==> src/rtl/pingpong_dump_buffer.sv <==
// pingpong_dump_buffer: two-bank ping-pong tile buffer, transposing writer and random-access reader.
// A bank becomes readable once DEPTH words land in it; release_i hands it back to the writer.
module pingpong_dump_buffer #(
  parameter int DATA_W    = 64,
  parameter int DEPTH     = 4,
  parameter int COLS      = 2,
  parameter int PAD       = 1,
  parameter int TRANSPOSE = 1,
  parameter int ADDR_W    = 3
) (
  input  logic              clk,
  input  logic              rst_n,
  input  logic              s_valid_i,
  output logic              s_ready_o,
  input  logic [ADDR_W-1:0] s_addr_i,
  input  logic [DATA_W-1:0] s_data_i,
  input  logic              rd_en_i,
  input  logic [ADDR_W-1:0] rd_addr_i,
  output logic [DATA_W-1:0] rd_data_o,
  output logic              rd_valid_o,
  input  logic              release_i,
  output logic              finish_o,
  output logic              wr_err_o
);
  localparam int ROWS  = DEPTH / COLS;
  localparam int IDX_W = DEPTH > 1 ? $clog2(DEPTH) : 1;

  if (2 ** ADDR_W < DEPTH + PAD) begin : g_addr_chk
    $error("ADDR_W too narrow for DEPTH+PAD");
  end

  logic [DATA_W-1:0] mem_q [2][DEPTH];
  logic [1:0]        full_q, full_d;
  logic              wr_sel_q, wr_sel_d, rd_sel_q, rd_sel_d;
  logic [IDX_W-1:0]  wr_cnt_q, wr_cnt_d, wr_idx;
  logic [DATA_W-1:0] rd_data_q, rd_word;
  logic              rd_valid_q, finish_q, wr_err_q;
  logic              wr_fire, in_range, wr_last, rel_ok, rd_ok;

  assign s_ready_o  = !full_q[wr_sel_q];
  assign rd_data_o  = rd_data_q;
  assign rd_valid_o = rd_valid_q;
  assign finish_o   = finish_q;
  assign wr_err_o   = wr_err_q;

  always_comb begin
    wr_fire  = s_valid_i && s_ready_o;
    in_range = s_addr_i < ADDR_W'(DEPTH);
    wr_last  = wr_cnt_q == IDX_W'(DEPTH - 1);
    rel_ok   = release_i && full_q[rd_sel_q];
    rd_ok    = rd_en_i && full_q[rd_sel_q];
    wr_idx   = IDX_W'(TRANSPOSE != 0
               ? (s_addr_i % ADDR_W'(COLS)) * ADDR_W'(ROWS) + s_addr_i / ADDR_W'(COLS)
               : s_addr_i);
    // A filling write and a release never hit the same bank: one needs it empty, the other full.
    full_d   = (full_q | ((wr_fire && wr_last) ? 2'b01 << wr_sel_q : 2'b00))
               & ~(rel_ok ? 2'b01 << rd_sel_q : 2'b00);
    wr_sel_d = wr_sel_q ^ (wr_fire && wr_last);
    rd_sel_d = rd_sel_q ^ rel_ok;
    wr_cnt_d = wr_fire ? (wr_last ? '0 : wr_cnt_q + 1'b1) : wr_cnt_q;
    rd_word  = rd_addr_i < ADDR_W'(DEPTH) ? mem_q[rd_sel_q][rd_addr_i[IDX_W-1:0]] : '0;
  end

  always_ff @(posedge clk) begin
    if (wr_fire && in_range) mem_q[wr_sel_q][wr_idx] <= s_data_i;
  end

  always_ff @(posedge clk) begin
    if (!rst_n) begin
      full_q     <= '0;
      wr_sel_q   <= 1'b0;
      rd_sel_q   <= 1'b0;
      wr_cnt_q   <= '0;
      rd_data_q  <= '0;
      rd_valid_q <= 1'b0;
      finish_q   <= 1'b0;
      wr_err_q   <= 1'b0;
    end else begin
      full_q     <= full_d;
      wr_sel_q   <= wr_sel_d;
      rd_sel_q   <= rd_sel_d;
      wr_cnt_q   <= wr_cnt_d;
      rd_data_q  <= rd_ok ? rd_word : rd_data_q;
      rd_valid_q <= rd_ok;
      finish_q   <= full_d[rd_sel_d];
      wr_err_q   <= wr_fire && !in_range;
    end
  end
endmodule
==> config.mk <==
export PLATFORM = ihp-sg13g2
export DESIGN_NAME = pingpong_dump_buffer
export DESIGN_NICKNAME = d
export VERILOG_FILES = /design/src/rtl/pingpong_dump_buffer.sv
export SDC_FILE = /design/constraint.sdc
export NUM_CORES = 1
export LEC_CHECK = 0
export ABC_AREA = 1
export BUFFER_PORTS_ARGS = -buffer_cell sg13g2_buf_2
export CAP_MARGIN = 40
export CORE_AREA = 25 25 356 359
export DETAILED_ROUTE_END_ITERATION = 8
export DIE_AREA = 0 0 381 384
export PLACE_DENSITY = 0.85
export SYNTH_ARGS = -nofsm -noshare
export SYNTH_HDL_FRONTEND = slang
export SYNTH_SLANG_ARGS = --single-unit
==> constraint.sdc <==
create_clock -name clk -period 1.4 [get_ports clk]
set_clock_uncertainty 0.05 [all_clocks]
set_input_delay 0.07 -clock clk [delete_from_list [all_inputs] [get_ports clk]]
set_output_delay 0.07 -clock clk [all_outputs]
set_load 0.05 [all_outputs]
; Word level (Yosys, flattened, before mapping)
; Memories as Yosys holds them, arrays and structs flattened. A register that Yosys moved wholly into a read port is not among the register bits.
; Index checks and enable logic that the tools add are counted.
[word_totals]
wordCells = 56
memories = 1
regBits = 73
ramBits = 512
[mem_list]
columns = name, depth, width, read_ports, rd_clocked_by_memory_dff, write_ports, line
row1 = mem_q, 2, 256, 1, 1, 1, 32  ; logic [DATA_W-1:0] mem_q [2][DEPTH];
[classes]
n_bitwise = 7
mux = 18
n_eq_ne = 1
n_reduce_logical = 9
addsub = 2
shift = 2
order_cmp = 8
[op_table]
columns = operator, count
row1 = $mux 256, 1
row2 = $mux 64, 4
row3 = $bmux 64 s2, 1
row4 = $demux 64 s2, 1
row5 = $mux 1, 8
row6 = $logic_and 1x1->1, 7
row7 = $ge 3x3->1 const B, 2
row8 = $lt 1x2->1 const B, 3
row9 = $lt 3x3->1 const B, 2
row10 = $mux 2, 3
row11 = $not 2->3, 2
row12 = $shl 1x1->2 const A, 2
row13 = $lt 3x1->1 const B, 1
row14 = $add 2x1->2 const B, 1
row15 = $add 2x2->2, 1
row16 = $and 2x2->2, 1
row17 = $eq 2x2->1 const B, 1
row18 = $logic_not 1->1, 2
row19 = $not 2->2, 1
row20 = $or 2x2->2, 1
row21 = $xor 1x1->1, 2

; Depth between registers and ports, before layout
; Gate-level depths: netlist of run 1.
[depth]
word_depth = 10
mapped_depth = 13
ltp_nobuf = 8

; Worst setup path after synthesis of run 1
; No wires, ideal clock.
[synth_path]
path_kind = flip-flop to flip-flop
startpoint = register wr_sel_q
endpoint = memory mem_q[1][167] (netlist bit)
t_arrival_ns = 1.041
path_stages_with_launch = 14
path_buffers = 5
setup_slack_ns = 0.194
cell_sequence = dfrbpq_1 -> buf_16 -> inv_8 -> nand2_2 -> nand3_1 -> buf_4 -> nor3_2 -> nand3_1 -> buf_4 -> inv_8 -> buf_16 -> buf_16 -> nand2_2 -> nand2_2
[synth_via]
elab_chain_len = 7
[synth_lines]
columns = element, line
row1 = start: declaration, 34  ; logic wr_sel_q, wr_sel_d, rd_sel_q, rd_sel_d;
row2 = start signal: assignment, 80  ; wr_sel_q <= wr_sel_d;
row3 = $mux 1 (implied by the code) (2 in series), 40  ; assign s_ready_o = !full_q[wr_sel_q];
row4 = $logic_not 1->1, 40
row5 = $logic_and 1x1->1, 47  ; wr_fire = s_valid_i && s_ready_o;
row6 = $logic_and 1x1->1, 65  ; if (wr_fire && in_range) mem_q[wr_sel_q][wr_idx] <= s_data_i;
row7 = $mux 1, 65
row8 = $mux 256 (implied by the code), 65
row9 = end: declaration, 32
; Several ways; a longest one is shown, not always the timed one. The select of a mux whose other input is x is not followed.

; Final worst setup path of run 1
[layout_path]
startpoint = register wr_sel_q
endpoint = memory mem_q[0][1] (netlist bit)
; Same word-level chain as after synthesis.

==> results of run 1 <==
[per-stage QoR]
step	setup slack, ns	hold slack, ns
2_1_floorplan	0.1936	0.1155
5_1_grt	-0.1399	0.03570
3_5_place_dp	-0.09560	0.2329
4_1_cts	-0.0004905	-0.1013
3_3_place_gp	0.02190	0.2295
6_report	-0.1098	0.06622
[cells in the mapped netlist, drive strengths merged]
| library cell | instances | share of area [%] |
|---|---|---|
| nand2b | 128 | 1.8 |
| dfrbpq | 586 | 45 |
| nor2b | 65 | 0.92 |
| nand2 | 1994 | 31 |
| nand3b | 1 | 0.020 |
| o21ai | 3 | 0.042 |
| and3 | 2 | 0.040 |
| nor3 | 4 | 0.079 |
| tiehi | 1 | 0.011 |
| buf | 310 | 11 |
| nand3 | 332 | 4.7 |
| inv | 342 | 3.1 |
| a21oi | 132 | 1.9 |
| nor2 | 72 | 0.81 |
[state kept, by name, indices dropped and copies added (netlist names), named ones only]
name	count
wr_cnt_q	2
mem_q	512
rd_data_o	64
finish_o	1
full_q	2
rd_valid_o	1
rd_sel_q	1
wr_sel_q	1
wr_err_o	1
[per-layer routing]
layer	vias to the layer above	global-route usage (%)
Metal5	-	0
Metal4	5	0.1453
Metal3	646	17.67
Metal2	11669	26.50
Metal1	13946	-
[logic make-up after synthesis]
logic type | count (synthesis) | synth area share (%)
simple gates | 2598 | 39.09
other cells | 1 | 0.01131
buf+inv | 652 | 14.24
compound gates | 135 | 1.909
flops | 586 | 44.74
[final timing paths]
check                                from  slack (ns)                         end  depth (start not counted)
setup / recovery      wr_sel_q$_SDFF_PN0_       -0.11       mem_q[0][1]$_DFFE_PP_                         11
hold / removal               rd_addr_i[0]        0.07  rd_data_o[33]$_SDFFE_PN0P_                          4
setup reg to reg      wr_sel_q$_SDFF_PN0_       -0.11       mem_q[0][1]$_DFFE_PP_                         11
hold reg to reg   mem_q[0][198]$_DFFE_PP_        0.24     mem_q[0][198]$_DFFE_PP_                          2
[power groups by stage]
stage	logic, W	clock network (W)	registers, W
after floorplan	0.00319	0	0.0256
after global placement	0.00372	0	0.0257
after detailed placement	0.00386	0	0.0258
after CTS	0.00402	0.0154	0.0256
after global routing	0.00455	0.0160	0.0257
final	0.00411	0.0154	0.0256
[what timing repair did]
action | 4_1_cts | 5_1_grt
hold buffers | 68 | 1
hold endpoints to repair | 518 | 8
setup buffers | 1 | 35
pin swaps | 0 | 4
setup endpoints to repair | 282 | 279
gates resized for setup | 4 | 103
[cell type report]
class,count,area [um2],share of cell area (%)
clock buffer,98,4445,5.940
inverter,342,1976,2.640
multi-input combinational,2733,26330,35.18
sequential,586,28710,38.36
tie,586,4253,5.683
timing repair buffer,678,9125,12.19
[worst reg2reg max path: cells and delay by family (launching register included)]
kind | cells | stage delay, ns
flops | 1 | 0.22
simple gates | 6 | 0.62
buf+inv | 5 | 0.51
==> reports/results.txt, run 1 <==
The flow ran to the end, but the final reports show violations. The checks that failed: max-fanout violations, negative setup slack. Leaving out fill and tap cells, the most frequent cell in the layout is sg13g2_nand2_2. The top routing layer in use is Metal5. Transition at the pin with the smallest max-transition slack: 0.2726 ns.

Of the synthesized area, sequential elements account for 44.74%. Once detail routing completed, the nets flagged for antenna violations numbered 0. The final layout contains 5093 nets.

Setup repair after global routing could not meet its margin everywhere. The tools report the diode insertion count for antenna repair as 0. The run gives 10.88% as the global router's overall resource usage. The routed layout has 26266 vias.

The run gives 146300 um2 as the area enclosed by the die boundary. Clock-pin slew was measured on the worst setup and hold paths at 0.03 ns. The run gives 0.4920 as the final estimated routing congestion in global placement. The first global-routing pass estimated 189500 um of wire.

The setup slack after layout was -0.1098 ns. Summed over all nets, the switching power comes to 0.008187 W. The worst path uses 107.8% of the clock period. The area growth from synthesis to layout is 16.65%. The floorplan has 87 rows. The post-route non-filler standard cell count was 5023; the number of storage elements in the synthesis netlist was 586. Number of library cell types mapped by synthesis: 20. Measured along the y axis, the die boundary spans 384 um. For the finished layout, the period the worst path requires is 1.510 ns. The filler cells instantiated in the layout total 4966.

The tools report the root buffer cell as sg13g2_buf_16. After detailed placement, the design holds a cell count of 4820. Of the total power, the clock network draws 34.1%. IR analysis of the VDD net gives a maximum drop of 14.34 mV. The first detailed-routing pass took 5 iterations. Power density of the placed cells: 602.7 nW/um2. The number of H-tree branching levels was 4; the cell area after placement was 67990 um2. The count of max-cap constraint violations is 0. Per report_power, the combinational group accounts for 9.1% of the total. The run gives 662.4 MHz as the highest achievable clock rate. Leakage power: 2724 nW. The logs give 26907 for the via count of the first global-routing pass and 108600 um2 for the total core area. Setup total negative slack on the finished layout was measured at -9.753 ns. The total overflow left after global routing is 0. Summed over all layers, the routed wires come to 124800 um. TritonCTS built the clock tree. The critical path goes through nand2_2, nand3_1, buf_4, nor3_2, nand3_1, buf_4, inv_8, buf_16, buf_8, nand2_1, nand2_1. STA classifies the critical path endpoint as a flop. Wire segments on Metal3 add up to 53880 um in the final route.

The register share of total power is 56.8%. Synthesis produced a netlist whose cell count is 3972. The detailed-routing wirelength on Metal2 is 66450 um. In this run the deepest clock path goes through 3 buffers. The worst setup path is launched from a flop. The design draws 0.04510 W. After detailed routing, the number of remaining DRC violations is 0.

Once layout is complete, the utilization of the core stands at 68.91%. The cell family contributing the most delay on the critical path is simple AND/OR/NAND/NOR gates. 143 I/O pins were placed. Setup violations remaining at the end of the flow were counted as 249.

The signal arrival time at the worst endpoint was 1.68 ns; the via density per instance was 5.229. Among all stages on the critical path, the largest delay is contributed by sg13g2_dfrbpq_2. The largest stage delay on the critical path was 0.22 ns; the share of final-layout standard cells stronger than drive strength 1 was 39.08%. The run gives 1 as the number of max-fanout violations in the final report. After detailed routing, the average wire length per cell comes to 24.84 um. At the worst endpoint, the required time is 1.57 ns. The finished cells cover 74840 um2. The logs give 0 for the number of failing hold endpoints at the final stage and 4397 um for the amount of wire on Metal4 after detailed routing.

The pin count of the biggest net entering global routing was 17; the number of design-rule violations left by the first detailed-router iteration was 1446. For this floorplan the total number of well-tap instances is 0. Post-synthesis area per instance: 16.15 um2.

In the layout the commonest cells are 1450 x sg13g2_nand2_2, 586 x sg13g2_tiehi, 585 x sg13g2_dfrbpq_1. The max-slew violation count is 0. At the later pin of the worst-skew pair, clock insertion delay measures 0.34 ns. For this configuration, the core starts out at a cell density of 59.08%. Buffers placed on the I/O ports in this run total 142.

Critical path class: reg -> reg. The floorplan step set the die width to 381 um. The switching power as a share of total power was 18.15%; the initial antenna violation count was 0. After synthesis the cells add up to 64160 um2.

Once detailed placement completed, the half-perimeter wirelength came to 94490 um. The tightest min-delay check is of the in -> reg type. The number of buffers and inverters on the critical path is 5. The logs give 91 for the total clock buffers created by CTS and 89.13% for the worst slew slack as a fraction of its limit. For this design, the sink count on the clock tree is 586. The logs give 1 for the number of warnings printed during yosys synthesis and 0.03691 W for the total internal power.

The maximum net fanout on the critical path was 8.
(Power assumes the default switching activity.)
==> inputs of run 2 (changes only) <==
--- a/config.mk
+++ b/config.mk
@@ -8,10 +8,13 @@
 export ABC_AREA = 1
 export BUFFER_PORTS_ARGS = -buffer_cell sg13g2_buf_2
 export CAP_MARGIN = 40
-export CORE_AREA = 25 25 356 359
+export CELL_PAD_IN_SITES_DETAIL_PLACEMENT = 2
+export CELL_PAD_IN_SITES_GLOBAL_PLACEMENT = 2
+export CORE_AREA = 25 25 417 420
+export CTS_BUF_LIST = sg13g2_buf_16
 export DETAILED_ROUTE_END_ITERATION = 8
-export DIE_AREA = 0 0 381 384
-export PLACE_DENSITY = 0.85
+export DIE_AREA = 0 0 442 445
+export PLACE_DENSITY = 0.87
 export SYNTH_ARGS = -nofsm -noshare
 export SYNTH_HDL_FRONTEND = slang
 export SYNTH_SLANG_ARGS = --single-unit
==> run 2 against run 1 <==
  * The run still ends with max-fanout violations, negative setup slack unresolved
  * Final cell count increased by 2.2%
  * Sequential power about the same
  * Sequential share of layout area decreased by 2.9 points
  * Worst setup slack got worse by 0.067 ns
  * Die area increased by 34%
  * Core utilization decreased by 16 points
  * Clock-buffer cell count unchanged
  * First-iteration DRC count increased by 71%
  * Wire length increased by 77%
  * Combinational power increased by 29%
  * Register-to-register slack got worse by 0.07 ns
  * Global-route usage increased by 0.95 points
==> reports/results.txt, run 2 (synthesis gave the netlist of run 1 again) <==
For the pin count of the biggest net entering global routing, the log shows 17. The most common cell after layout, fill and taps aside is sg13g2_nand2_2. Setup violations remaining at the end of the flow were counted as 511. The total core area is 153800 um2, and the count of buffers from port buffering is 142. In the detailed route, the total length drawn on Metal4 is 12860 um. Routability-driven placement finished with a final weighted congestion of 0.4795. The sink count of the clock tree is 586. The final reports fail on max-fanout violations, negative setup slack.

The part of the cycle the worst path needs came out at 112.6%. In the layout the commonest cells are 1497 x sg13g2_nand2_2, 586 x sg13g2_tiehi, 582 x sg13g2_dfrbpq_1. In the final routing, the length of wire on Metal2 measures 127300 um.

The critical path class is reg -> reg. The run gives 41.72% as the starting utilization of the core area. Total number of nets in the final design: 5202. Global routing finished with a remaining overflow of 0. Number of flip-flops in the largest register: 512.

The routed design uses 79840 um of Metal3 wire. The tools report the startpoint kind of the worst setup timing path as a flop. The tools report the via count of the first global-routing pass as 31610. TritonCTS built the clock tree. For this run, design rule violations remaining after detail routing come to 0. The worst slew slack as a fraction of its limit is 88.61%, and the number of max-fanout violations in the final report is 1.

The boundary pin count came out at 143. The number of failing hold endpoints at the final stage is 0, and the initial antenna violation count is 1. The transition at the pin with the smallest max-transition slack was 0.2857 ns. The maximum net fanout on the critical path was 8; the number of well-tap cells placed was 0. The run finished, with violations left. The tools report the worst voltage drop across the vdd grid as 55.53 mV.

At the worst endpoint, the arrival time is 1.74 ns. The clock input transition at the sequential cells of the worst setup and hold paths works out to 0.03 ns. Most flop-heavy register: mem_q. The first-pass iteration count of the detailed router was 5. The tool flagged a number of max-cap violations equal to 0.

The run gives 0.04745 W as the overall power consumption. For this block, the routed nets add up to 220200 um of wire. The logs give 104 for the standard-cell row count and 2479 for the number of design-rule violations left by the first detailed-router iteration. STA puts the critical path data required time at 1.56 ns. The count of nets left with antenna violations once routing finished came out at 0. The vertical die dimension was 445 um; the average wire per standard cell was 42.91 um.

In the routed layout, each cell is associated on average with a via count of 6.257. The worst setup path is captured at a flop. The share of final-layout standard cells stronger than drive strength 1 works out to 41.99%. For the global router's overall resource usage, the log shows 11.83%. Root buffer cell: sg13g2_buf_16. The number of antenna diodes in the final layout is 0. On the critical path, the stage with the largest delay is an instance of sg13g2_dfrbpq_2.

Setup repair after global routing could not meet its margin everywhere. The first global-routing pass estimated 267700 um of wire. The total clock buffers created by CTS came out at 91. The sum of negative setup slack is -40.36 ns. The width of the die was 442 um; the max-slew violation count was 0. The clock latency of the later-clocked register in the worst-skew pair came out at 0.36 ns. The worst hold path belongs to the class in -> reg. For the leakage power, the log shows 5215 nW. The setup slack after layout was -0.1765 ns. The worst path needs 1.576 ns of the cycle, external delays included. The maximum clock path buffer count is 3, and the highest achievable clock rate is 634.3 MHz. For the area enclosed by the die boundary, the log shows 196700 um2. For the number of H-tree branching levels, the log shows 4.

Relative to the synthesized area, the layout overhead comes to 26.12%. The critical path goes through inv_8, nand2_2, nand3_1, buf_4, nor3_2, buf_1, nand3_1, buf_8, buf_16, buf_16, nand2_2, nand2_2. For this run, the slowest stage of the critical path takes 0.22 ns. Across all layers, the routed design uses 32111 vias.

The cell that appears most often on the critical path is sg13g2_nand2_2. The power density of the placed cells was 586.4 nW/um2; the final HPWL from detailed placement was 112800 um.
run 2: final cells by class:
type                       instances  area [um2]
clock buffer                      98        4445
inverter                         342        2105
fill                            9277       72870
sequential                       586       28710
timing repair buffer             787       14840
multi-input combinational       2733       26560
tie                              586        4253
run 2: per-stage QoR:
step	hold slack [ns]	std cells	util [%]	area, um2	worst slack (ns)
2_1_floorplan	0.1155	4557	-	68400	0.1936
3_3_place_gp	0.2122	4869	45.68	70260	-0.1216
3_5_place_dp	0.2208	4872	45.70	70280	-0.2257
4_1_cts	-0.09541	5059	50.20	77210	-0.03957
5_1_grt	0.05364	5132	52.62	80920	-0.3028
6_report	0.1277	5132	52.62	80920	-0.1765
run 2: metal layers:
layer | global-route usage, % | part of all wire (%)
Metal2 | 32.10 | 58
Metal3 | 16.40 | 36
Metal4 | 0.4690 | 5.8
Metal5 | 0 | 0.11
run 2: report_power, final:
part | switching, W | total (W) | internal [W]
Clock | 0.00612 | 0.0163 | 0.0102
Combinational | 0.00322 | 0.00529 | 0.00208
Sequential | 0.000992 | 0.0259 | 0.0249
Total | 0.0103 | 0.0474 | 0.0371
run 2: timing repair:
item / in CTS / in global routing
setup buffers: 24 / 76
pin swaps: 13 / 93
endpoints found under the hold margin: 520 / 8
hold buffers: 66 / 1
gates resized for setup: 108 / 311
setup endpoints to repair: 564 / 563
run 2: final timing paths:
| check | cells after the start | slack, ns | end | startpoint |
|---|---|---|---|---|
| hold reg to reg | 2 | 0.24 | mem_q[1][200]$_DFFE_PP_ | mem_q[1][200]$_DFFE_PP_ |
| hold / removal | 5 | 0.13 | rd_data_o[60]$_SDFFE_PN0P_ | rd_en_i |
| setup reg to reg | 12 | -0.18 | mem_q[0][100]$_DFFE_PP_ | wr_sel_q$_SDFF_PN0_ |
| setup / recovery | 12 | -0.18 | mem_q[0][100]$_DFFE_PP_ | wr_sel_q$_SDFF_PN0_ |
run 2: worst max-delay path: cells and delay by family, from the launching register on:
| family | cells | cell delay (ns) |
|---|---|---|
| DFF | 1 | 0.22 |
| and+or+nand+nor | 6 | 0.54 |
| buffers and inverters | 6 | 0.60 |
==> inputs of run 3 (changes only) <==
--- a/config.mk
+++ b/config.mk
@@ -15,6 +15,7 @@
 export DETAILED_ROUTE_END_ITERATION = 8
 export DIE_AREA = 0 0 442 445
 export PLACE_DENSITY = 0.87
+export SKIP_LAST_GASP = 1
 export SYNTH_ARGS = -nofsm -noshare
 export SYNTH_HDL_FRONTEND = slang
 export SYNTH_SLANG_ARGS = --single-unit
==> run 3 against run 2 <==
  * Via count is 0.24% higher
  * Worst hold slack worse by 0.015 ns
  * Critical endpoint is now mem_q[0][130]$_DFFE_PP_
  * Fmax is 4.9% lower
  * Total power is 0.14% higher
  * Core utilization is 0.30 points higher
  * The flow still finishes with violations (max-fanout violations, negative setup slack)
==> reports/results.txt, run 3 (synthesis gave the netlist of run 1 again) <==
Routability-driven placement finished with a final weighted congestion of 0.4795. For this run the aggregate overflow at the end of global routing stands at 0. The H-tree was split into 4 levels. The via density per instance works out to 6.263. The area growth from synthesis to layout is 26.84%. The worst hold path stage count is 5. The endpoint type of the worst setup path was a flop. The logs give 223400 um for the wire length after detailed routing and 0 for the max-slew violation count. The checks that failed: max-fanout violations, negative setup slack. For the global router's overall resource usage, the log shows 12.20%. The number of flip-flops in the largest register came out at 512.

For this run, design rule violations remaining after detail routing come to 0. STA puts the critical path data arrival time at 1.83 ns. The total clock buffers created by CTS came out at 91. The setup slack after layout is -0.2573 ns, and the data required time of the critical path is 1.57 ns.

Once detail routing completed, the nets flagged for antenna violations numbered 0. The design draws 0.04752 W. Vertical die dimension: 445 um.

In this run the worst hold path is classified as in -> reg. Entering global routing, the biggest net connects 17 pins. TritonCTS built the clock tree. The critical path class was reg -> reg. The run gives 3 as the maximum clock path buffer count. The clock input transition at the sequential cells of the worst setup and hold paths is 0.03 ns, and the post-route minimum period is 1.657 ns. The maximum net fanout on the critical path is 6, and the starting utilization of the core area is 41.72%. The core region is 153800 um2. Most flop-heavy register: mem_q. With fillers left out, the area of the finished cells amounts to 81380 um2. For the boundary pin count, the log shows 143. Dividing total power by cell area gives a power density of 583.9 nW/um2. The first routing iteration left 2606 violations. For this run, the top clock speed supported by timing is 603.4 MHz. The run finished, with violations left. Setup violations remaining at the end of the flow were counted as 503. The transition at the pin with the smallest max-transition slack works out to 0.3295 ns.

The run gives 275000 um as the wire length of the first global-routing pass. The part of the cycle the worst path needs came out at 118.4%. The worst reg2reg path depth came out at 13.

The library cells used most frequently in the layout, excluding fill and tap cells, are 1502 x sg13g2_nand2_2, 586 x sg13g2_tiehi, 582 x sg13g2_dfrbpq_1. The logs give 196700 um2 for the area enclosed by the die boundary and 0 for the number of failing hold endpoints at the final stage. The via count of the first global-routing pass is 31888, and the sink count of the clock tree is 586. The worst voltage drop across the vdd grid was 57.30 mV. After detailed routing, the average wire length per cell comes to 43.47 um. Summed over all nets, the half-perimeter wirelength after detailed placement is 112800 um. The root buffer cell is sg13g2_buf_16.

Setup repair after global routing could not meet its margin everywhere. The run gives 0 as the number of well-tap cells placed. The initial antenna violation count came out at 0.

At the end of the flow, the number of nets in the layout was 5209. The die is 442 um wide. The worst setup path is launched from a flop. For the count of max-cap constraint violations, the log shows 0. The logs give 1 for the number of max-fanout violations in the final report and 104 for the standard-cell row count.

Detailed routing inserted a total of 32188 vias. The cell area after placement was 70280 um2; the first-pass iteration count of the detailed router was 5. In the final layout, the share of cells above drive strength 1 is 42.40%. Measured against its own limit, the worst slew margin works out to 86.86%.

The diode insertion count for antenna repair was 0. The clock latency of the later-clocked register in the worst-skew pair is 0.36 ns. Port buffering added 142 buffers. For the leakage power, the log shows 5199 nW. The most common cell after layout, fill and taps aside was sg13g2_nand2_2.
[run 3: metrics by stage]
stage / TNS [ns] / hold slack [ns] / setup slack, ns / cells / util (%)
5_1_grt: -100.04 / 0.01911 / -0.3309 / 5139 / 52.92
3_3_place_gp: -28.11 / 0.2122 / -0.1216 / 4869 / 45.68
2_1_floorplan: 0 / 0.1155 / 0.1936 / 4557 / -
4_1_cts: -1.934 / 0.002204 / -0.04027 / 5060 / 50.17
6_report: -51.82 / 0.1129 / -0.2573 / 5139 / 52.92
3_5_place_dp: -75.85 / 0.2208 / -0.2257 / 4872 / 45.70
[run 3: layer usage]
metal | track usage [%] | routed length [um] | up-vias
Metal4 | 0.6133 | 14750 | 13
Metal2 | 33.30 | 127500 | 16520
Metal1 | - | - | 14204
Metal5 | 0 | 149 | -
Metal3 | 16.67 | 81030 | 1451
[run 3: worst max-delay path, cell delays in order, from the launching register on]
cell and delay, ns:
sg13g2_dfrbpq_2 0.22, sg13g2_inv_8 0.03, sg13g2_nand2_2 0.03, sg13g2_nand3_1 0.09
sg13g2_buf_4 0.12, sg13g2_nor3_2 0.15, sg13g2_buf_1 0.11, sg13g2_nand3_1 0.16
sg13g2_buf_8 0.17, sg13g2_inv_16 0.05, sg13g2_buf_16 0.08, sg13g2_buf_8 0.07
sg13g2_nand2_1 0.09, sg13g2_nand2_1 0.11
[run 3: timing repair]
item / CTS / global route
gates resized for setup: 100 / 362
pin swaps: 13 / 106
hold buffers: 67 / 0
setup buffers: 24 / 83
endpoints found under the setup margin: 564 / 567
endpoints found under the hold margin: 520 / 0
[run 3: area by class of cell]
class                      instances  area, um2
clock buffer                      98       4445
fill                            9248      72410
sequential                       586      28710
timing repair buffer             794      15250
tie                              586       4253
multi-input combinational       2733      26610
inverter                         342       2105
[run 3: where the power goes]
group,internal (W),switching (W)
Clock,0.0102,0.00613
Combinational,0.00209,0.00325
Sequential,0.0249,0.000999
Total,0.0371,0.0104
[run 3: path summary, 6_finish.rpt]
path / end / slack, ns / startpoint
worst max register to register: mem_q[0][130]$_DFFE_PP_ / -0.26 / wr_sel_q$_SDFF_PN0_
worst min register to register: mem_q[0][226]$_DFFE_PP_ / 0.24 / mem_q[0][226]$_DFFE_PP_
worst max-delay path: mem_q[0][130]$_DFFE_PP_ / -0.26 / wr_sel_q$_SDFF_PN0_
worst min-delay path: rd_data_o[60]$_SDFFE_PN0P_ / 0.11 / rd_en_i
